File: src/rtl/mips_mem_pkg.sv
// Shared encodings for the MIPS data-memory responder: FSM states, operation
// codes and the wait-state counter width.
package mips_mem_pkg;

  typedef enum logic [1:0] {
    IDLE = 2'd0,
    BUSY = 2'd1,
    RESP = 2'd2
  } state_t;

  typedef enum logic {
    OP_RD = 1'b0,
    OP_WR = 1'b1
  } op_t;

  localparam int CNT_W = 4;

endpackage

File: src/rtl/dmem_array.sv
// DEPTH x WIDTH word storage: synchronous write, registered synchronous read.
// The read register is reset; the storage itself is not.
module dmem_array #(
  parameter int WIDTH = 32,
  parameter int DEPTH = 64
) (
  input  logic                     clk,
  input  logic                     reset,
  input  logic                     we,
  input  logic                     re,
  input  logic [$clog2(DEPTH)-1:0] addr,
  input  logic [WIDTH-1:0]         wdata,
  output logic [WIDTH-1:0]         rdata
);

  logic [WIDTH-1:0] mem [DEPTH];

  always_ff @(posedge clk) begin
    if (we) mem[addr] <= wdata;
  end

  always_ff @(posedge clk or posedge reset) begin
    if (reset)   rdata <= '0;
    else if (re) rdata <= mem[addr];
  end

endmodule

File: src/rtl/mips_dmem_responder.sv
// Data-memory responder with LATENCY wait states, stall and one-cycle ready.
// Build option: DMEM_ALIGN_CHECK_EN flags and suppresses misaligned accesses.
//
// state | meaning
// IDLE  | waiting for mem_read/mem_write; captures the request when seen
// BUSY  | counting down wait states; request inputs ignored
// RESP  | ready (and err) high for one cycle, then back to IDLE
module mips_dmem_responder
  import mips_mem_pkg::*;
#(
  parameter int WIDTH   = 32,
  parameter int DEPTH   = 64,
  parameter int LATENCY = 2
) (
  input  logic             clk,
  input  logic             reset,
  input  logic             mem_read,
  input  logic             mem_write,
  input  logic [WIDTH-1:0] addr,
  input  logic [WIDTH-1:0] wdata,
  output logic [WIDTH-1:0] rdata,
  output logic             ready,
  output logic             stall,
  output logic             err
);

  localparam int AW = $clog2(DEPTH);

  state_t           state;
  logic [CNT_W-1:0] cnt;
  logic [AW+1:0]    cap_addr;
  logic [WIDTH-1:0] cap_wdata;
  op_t              cap_op;

  logic             req;
  logic             go_resp;
  op_t              c_op;
  logic [AW+1:0]    c_addr;
  logic [WIDTH-1:0] c_wdata;
  logic             mis;
  logic             we;
  logic             re;

  assign req   = mem_read | mem_write;
  assign stall = req & ~ready;

  // With LATENCY=1 the commit happens on the sampling edge, so the commit
  // path takes the live inputs in IDLE and the captured ones in BUSY.
  always_comb begin
    go_resp = 1'b0;
    c_op    = cap_op;
    c_addr  = cap_addr;
    c_wdata = cap_wdata;
    case (state)
      IDLE: begin
        go_resp = (LATENCY == 1) && req;
        c_op    = mem_write ? OP_WR : OP_RD;
        c_addr  = addr[AW+1:0];
        c_wdata = wdata;
      end
      BUSY:    go_resp = (cnt <= CNT_W'(1));
      default: go_resp = 1'b0;
    endcase
  end

`ifdef DMEM_ALIGN_CHECK_EN
  assign mis = (c_addr[1:0] != 2'b00);
`else
  assign mis = 1'b0;
  logic unused_lsb;
  assign unused_lsb = ^c_addr[1:0];
`endif

  logic unused_upper;
  assign unused_upper = ^addr[WIDTH-1:AW+2];

  assign we = go_resp & (c_op == OP_WR) & ~mis;
  assign re = go_resp & (c_op == OP_RD) & ~mis;

  always_ff @(posedge clk or posedge reset) begin
    if (reset) begin
      state     <= IDLE;
      cnt       <= '0;
      cap_addr  <= '0;
      cap_wdata <= '0;
      cap_op    <= OP_RD;
      ready     <= 1'b0;
      err       <= 1'b0;
    end else begin
      ready <= go_resp;
      err   <= go_resp & mis;
      case (state)
        IDLE: begin
          if (req) begin
            cap_addr  <= addr[AW+1:0];
            cap_wdata <= wdata;
            cap_op    <= mem_write ? OP_WR : OP_RD;
            if (LATENCY == 1) begin
              state <= RESP;
            end else begin
              state <= BUSY;
              cnt   <= CNT_W'(LATENCY - 1);
            end
          end
        end
        BUSY: begin
          cnt <= cnt - CNT_W'(1);
          if (go_resp) state <= RESP;
        end
        RESP:    state <= IDLE;
        default: state <= IDLE;
      endcase
    end
  end

  dmem_array #(
    .WIDTH (WIDTH),
    .DEPTH (DEPTH)
  ) u_array (
    .clk   (clk),
    .reset (reset),
    .we    (we),
    .re    (re),
    .addr  (c_addr[AW+1:2]),
    .wdata (c_wdata),
    .rdata (rdata)
  );

endmodule

File: config.mk
export PLATFORM = asap7
export DESIGN_NAME = mips_dmem_responder
export DESIGN_NICKNAME = d
export VERILOG_FILES = /design/src/rtl/mips_mem_pkg.sv /design/src/rtl/dmem_array.sv /design/src/rtl/mips_dmem_responder.sv
export SDC_FILE = /design/constraint.sdc
export NUM_CORES = 2
export LEC_CHECK = 0
export CORE_ASPECT_RATIO = 1.75
export CORE_MARGIN = 1
export CORE_UTILIZATION = 42
export CORNER = TC
export CTS_CLUSTER_DIAMETER = 5
export DETAILED_ROUTE_END_ITERATION = 10
export DONT_BUFFER_PORTS = 1
export HOLD_SLACK_MARGIN = 8.0
export PLACE_DENSITY = 0.69
export SYNTH_ARGS = -nofsm -noshare
export SYNTH_HDL_FRONTEND = slang
export SYNTH_SLANG_ARGS = --single-unit
File: constraint.sdc
# times in ps, capacitances in fF
create_clock -name clk -period 500 [get_ports clk]
set_input_delay 50 -clock clk [delete_from_list [all_inputs] [get_ports clk]]
set_output_delay 50 -clock clk [all_outputs]
set_load 1 [all_outputs]
Word level (Yosys, flattened, before mapping)
Memories as Yosys holds them, arrays and structs flattened. A register that Yosys moved wholly into a read port is not among the register bits.
Index checks and enable logic that the tools add are counted.
W data, S select, Z words.
Word-level totals
  bits in registers: 48
  logic and storage cells: 35
  bits of input ports: 68
  memory bits (writable): 2048
  memories: 1
  output and inout bits: 35
Operators by class
  eq/ne operators: 3
  reductions and logical operators: 5
  muxes and demuxes: 12
  bitwise operators: 6
  $add $sub $neg: 1
  magnitude comparators: 1
Memory list
  u_array.mem: words 64, bits a word 32, read ports 1, clocked after memory_dff 1, write ports 1, RTL line dmem_array.sv:16  | logic [WIDTH-1:0] mem [DEPTH];
Operators by type and width (count)
  $mux W32: 1
  $mux W8: 1
  $pmux W4 S2: 1
  $reduce_and A2 Y1: 3
  $mux W1: 5
  $le A4 B1 Y1 const B: 1
  $mux W2: 2
  $mux W4: 1
  $ne A2 B2 Y1 const B: 2
  $pmux W2 S2: 1
  $sub A4 B1 Y4 const B: 1
  $and A1 B1 Y1: 3
  $eq A2 B1 Y1 const B: 1
  $logic_not A2 Y1: 1
  $not A1 Y1: 2
  $reduce_bool A2 Y1: 1
  $or A1 B1 Y1: 1

Depth between registers and ports, before layout
  word-level depth: 5
  gate-level depth with buffers: 12
  mapped depth without buffers: 8

By module
Synthesis repeated with hierarchy kept, for this count alone.
Unflattened totals
  cells, all modules: 10285
  area, all modules: 1390.116 sq um
By module, submodules not included
  dmem_array: cells each 9993, area an instance 1351.581 sq um, seq. area each 609.327 sq um, instances 1
  mips_dmem_responder: cells each 292, area an instance 38.535 sq um, seq. area each 17.438 sq um, instances 1

Worst setup path before layout
No wires, ideal clock.
  kind: register to register
  start point: register state[1]
  end point: register u_array.rdata[26] (read register of u_array.mem)
  data required time: 472.3 ps
  stages on the path, launching flop included: 11
  path buffers: 2
  period minus slack after synthesis: 405.8 ps
  slack: 94.2 ps
  data arrival time: 378.1 ps
  path through: DFFASRHQNx1 > AND2x4 > BUFx3 > OR4x1 > AND2x2 > BUFx2 > OA22x2 > OA211x2 > OA22x2 > OA211x2 > AOI22x1
Between the ends
  word-level cells in the longest chain between the ends: 4
  elaborated cells on any way between the ends: 7
  those cells by class: 1 x eq/ne; 3 x mux; 2 x bitwise; 1 x reduce/logical
Ends and longest elaborated chain
  start, declared: RTL line mips_dmem_responder.sv:29  | state_t state;
  start signal, assigned: RTL line mips_dmem_responder.sv:82  | state <= IDLE;
  start signal, assigned: RTL line mips_dmem_responder.sv:99  | state <= RESP;
  start signal, assigned: RTL line mips_dmem_responder.sv:101  | state <= BUSY;
  $logic_not A2 Y1: RTL line mips_dmem_responder.sv:54  | case (state)
  $mux W1: RTL line mips_dmem_responder.sv:54
  $not A1 Y1: RTL line mips_dmem_responder.sv:78  | assign re = go_resp & (c_op == OP_RD) & ~mis;
  $and A1 B1 Y1: RTL line mips_dmem_responder.sv:78
  end, declared: RTL line dmem_array.sv:13  | output logic [WIDTH-1:0] rdata
Parallel ways exist; a longest one is shown, timed or not.
A chain may end at the register's enable or synchronous reset.

Worst setup path after layout
  start point: register state[0]
  end point: register u_array.rdata[11] (read register of u_array.mem)
The elaborated chain is that of the path after synthesis.

==> results.tsv <==
stage	metric	value	unit
run_status	status	finished, violations left	
run_status	failing checks	negative setup slack	
place	Placer Congestion	0.631	
place	post-placement worst setup slack	20.9	ps
die	Core Region	3220	um2
sta	fin worst setup slack	-9.47	ps
sta	Fmax	1.96	GHz
drt	Initial DRC Count	2920	
place	Area after DPL	1360	um2
clock_network	Num Clock Sinks	2126	
cells_and_area	number of diodes	0	
worst_setup_path	Worst EP arrival	611	ps
drt	Vias	100000	
drt	drt wl/cell	3.97	um
worst_hold_path	Min-Delay Path Class	in2reg	
logic_synthesis	Mapped Area	1360	um2
pwr	Flop pwr share	37.8	%
global_routing	global-route wire length before repair	58400	um
drt	M4 WL	5910	um
drt	Remaining DRCs	0	
logic_synthesis	Cells after Synth	10000	
global_routing	GRT Overall Usage	14.1	%
sta	Hold Fails Final Rpt	0	
sta	skew final	16.6	ps
logic_synthesis	top-count cell post-synth	AO21x1	
pwr	Internal	0.0177	W
drt	Final Routed Wirelength	42800	um
logic_synthesis	number of synthesized register bits	2126	
pwr	Clk pwr share	20.3	%
die	Die W	45.0	um
logic_synthesis	Yosys top cell area share	43.9	%
cells_and_area	register area	627	um2
worst_setup_path	crit end category	register	
worst_setup_path	CP Launch Type	register	
worst_setup_path	critical path class	reg2reg	
place	Inst Count DP	10300	
drt	wire length on M2	12600	um
drt	via-per-instance ratio	9.31	
drt	M3 Wirelength	22100	um
sta	final period utilization	102	%
cells_and_area	share of cells above drive strength 1	21.2	%
die	Ports	103	
sta	Slew Viols, Final	0	
flow_run	max cap viols	0	
pwr	Peak VDD IR	7.17	mV
global_routing	largest net degree at the start of global routing	91	
clock_network	Worst-path clk slew	16	ps
place	dpl hpwl	27000	um
sta	Min Hold Slack	21.9	ps
global_routing	vias in the first global route	86300	
pwr	Net Sw Frac	34.5	%
sta	setup violators final	3	
die	row count	278	
worst_setup_path	crit-path max FO	69	
logic_synthesis	top post-synthesis cells by count	AO21x1 (2619), NOR2x1 (2066), DFFHQNx1 (2048)	
die	die height	77.3	um
logic_synthesis	Post-synth ARST share	3.67	%
global_routing	M3 GRT Util	31.4	%
sta	worst slew pin tran	269	ps
cells_and_area	P&R area growth vs syn	8.43	%
clock_network	# H-tree levels	4	
cells_and_area	# fillers	14100	
global_routing	GR Util M4	3.52	%
pwr	leak pwr	1350	nW
pwr	combinational fraction of design power	42.0	%
global_routing	M2 Use GR	28.9	%
cells_and_area	Multi-input gate area	646	um2
clock_network	CTS tree	done	
sta	Fin Setup TNS	-13.5	ps
drt	ANT nets after route	0	
logic_synthesis	Area contributors post-synth	DFFHQNx1 (44%), AO21x1 (17%), NOR2x1 (13%)	
logic_synthesis	synth warn	1	
logic_synthesis	sequential area share after synthesis	46.1	%
cells_and_area	nets	10000	
worst_setup_path	Req. time, crit path	601	ps
clock_network	clk buf depth	4	
cells_and_area	post-route cell area	1470	um2
cells_and_area	Finished Layout Cells	10800	
place	PortBufs	0	
logic_synthesis	Netlist cell types	40	
global_routing	grt total ovfl	0	
clock_network	clk root buf	BUFx16f	
clock_network	Worst-Skew Late Latency	132	ps
logic_synthesis	Yosys top cell by area	DFFHQNx1	
pwr	power per standard cell area	18400	nW/um2
sta	Slew headroom	15.9	%
sta	RSZ-0062 raised after global routing	false	
logic_synthesis	Top FF cell, synth	DFFHQNx1	
die	die area	3480	um2
clock_network	Num CTS Buffers	146	
drt	iteration count of the initial detailed-routing pass	5	
global_routing	GRT busiest layer	M3	
pwr	Switch Pwr	0.00934	W
logic_synthesis	Mean Syn Cell Area	0.136	um2
die	Initial Utilization	42.2	%
sta	minimum clock period	509	ps
==> logic make-up (layout without fill, tap and decap cells) <==
logic type	Yosys count	count (layout)	share of synthesized area, %
AO/OA/AOI/OAI	3632	3632	27.1
AND/OR/NAND/NOR	3128	3129	20.4
flip-flops	2126	2126	46.1
buffers and inverters	1135	1106	6.38
other	2	79	0.00644
==> critical path, stage by stage, from the launching register on <==
cell and delay (ps):
DFFASRHQNx1 82, AND2x6 41, NAND2x2 21, NAND2x2 24, BUFx6f 32, BUFx10 38, AND2x2 52, OA33x2 42
AO21x1 30, AND5x1 34, AOI22x1 16
==> per-layer routing <==
| layer | up-vias | share of wire, % |
|---|---|---|
| M4 | 1071 | 14 |
| M1 | 34600 | - |
| M7 | - | 0.096 |
| M6 | 8 | 0.089 |
| M2 | 55900 | 29 |
| M5 | 31 | 4.9 |
| M3 | 8640 | 52 |
==> state kept, by name, summed over array words and instances, names as in the netlist <==
signal	cells
u_array.mem	2048
state	2
cap_addr	6
cnt	4
u_array.rdata	32
cap_op	1
ready	1
cap_wdata	32
==> cell usage in the layout, fill, tap and decap left out, types with 61 or more instances in the layout <==
cell type	synthesis	final
AND2x2	203	201
AND3x1	558	558
AO21x1	2619	2618
AO221x1	66	64
BUFx2	884	248
BUFx24	0	151
BUFx3	135	286
BUFx6f	48	218
DFFASRHQNx1	78	78
DFFHQNx1	2048	2048
INVx1	62	61
NAND2x1	105	102
NOR2x1	2066	2066
OA211x2	151	151
OA21x2	150	150
OA222x2	111	111
OA22x2	283	283
OA33x2	96	96
TIEHIx1	1	78
==> metrics by stage <==
step | total power (W) | utilization (%)
5_1_grt | 0.0275 | 45.7
6_report | 0.0271 | 45.7
3_5_place_dp | 0.0214 | 42.4
4_1_cts | 0.0268 | 45.7
3_3_place_gp | 0.0213 | 42.4
2_1_floorplan | 0.0194 | -
==> what timing repair did <==
| action | CTS | global route |
|---|---|---|
| endpoints found under the setup margin | 0 | 131 |
| hold buffers | 241 | 0 |
| setup buffers | 0 | 15 |
| hold endpoints to repair | 1656 | 0 |
==> power by group through the flow <==
stage / Sequential (W) / Combinational (W) / Clock, W
2_1_floorplan: 0.0102 / 0.00923 / 0
3_3_place_gp: 0.0103 / 0.0109 / 0
3_5_place_dp: 0.0104 / 0.0110 / 0
4_1_cts: 0.0102 / 0.0112 / 0.00547
5_1_grt: 0.0103 / 0.0116 / 0.00562
6_report: 0.0102 / 0.0114 / 0.00548
==> cell type report <==
type | count | area share (%)
Multi-Input combinational cell | 6761 | 43.9
Sequential cell | 2126 | 42.5
Tap cell | 696 | 1.38
Timing Repair Buffer | 788 | 5.77
Clock buffer | 187 | 4.87
Clock inverter | 69 | 1.18
Inverter | 62 | 0.186
Tie cell | 79 | 0.234
==> path summary, 6_finish.rpt <==
kind | cells after the start | endpoint | slack (ps) | from
max in group asynchronous | 8 | u_array.rdata[1] | 375 | reset
max reg2reg | 10 | u_array.rdata[11] | -9 | state[0]
min reg2reg | 1 | u_array.rdata[18] | 58 | u_array.rdata[18]
min in group asynchronous | 8 | u_array.rdata[10] | 35 | reset
min | 7 | cap_addr[3] | 22 | addr[3]
max | 10 | u_array.rdata[11] | -9 | state[0]
Power figures use the tool's default switching activity.
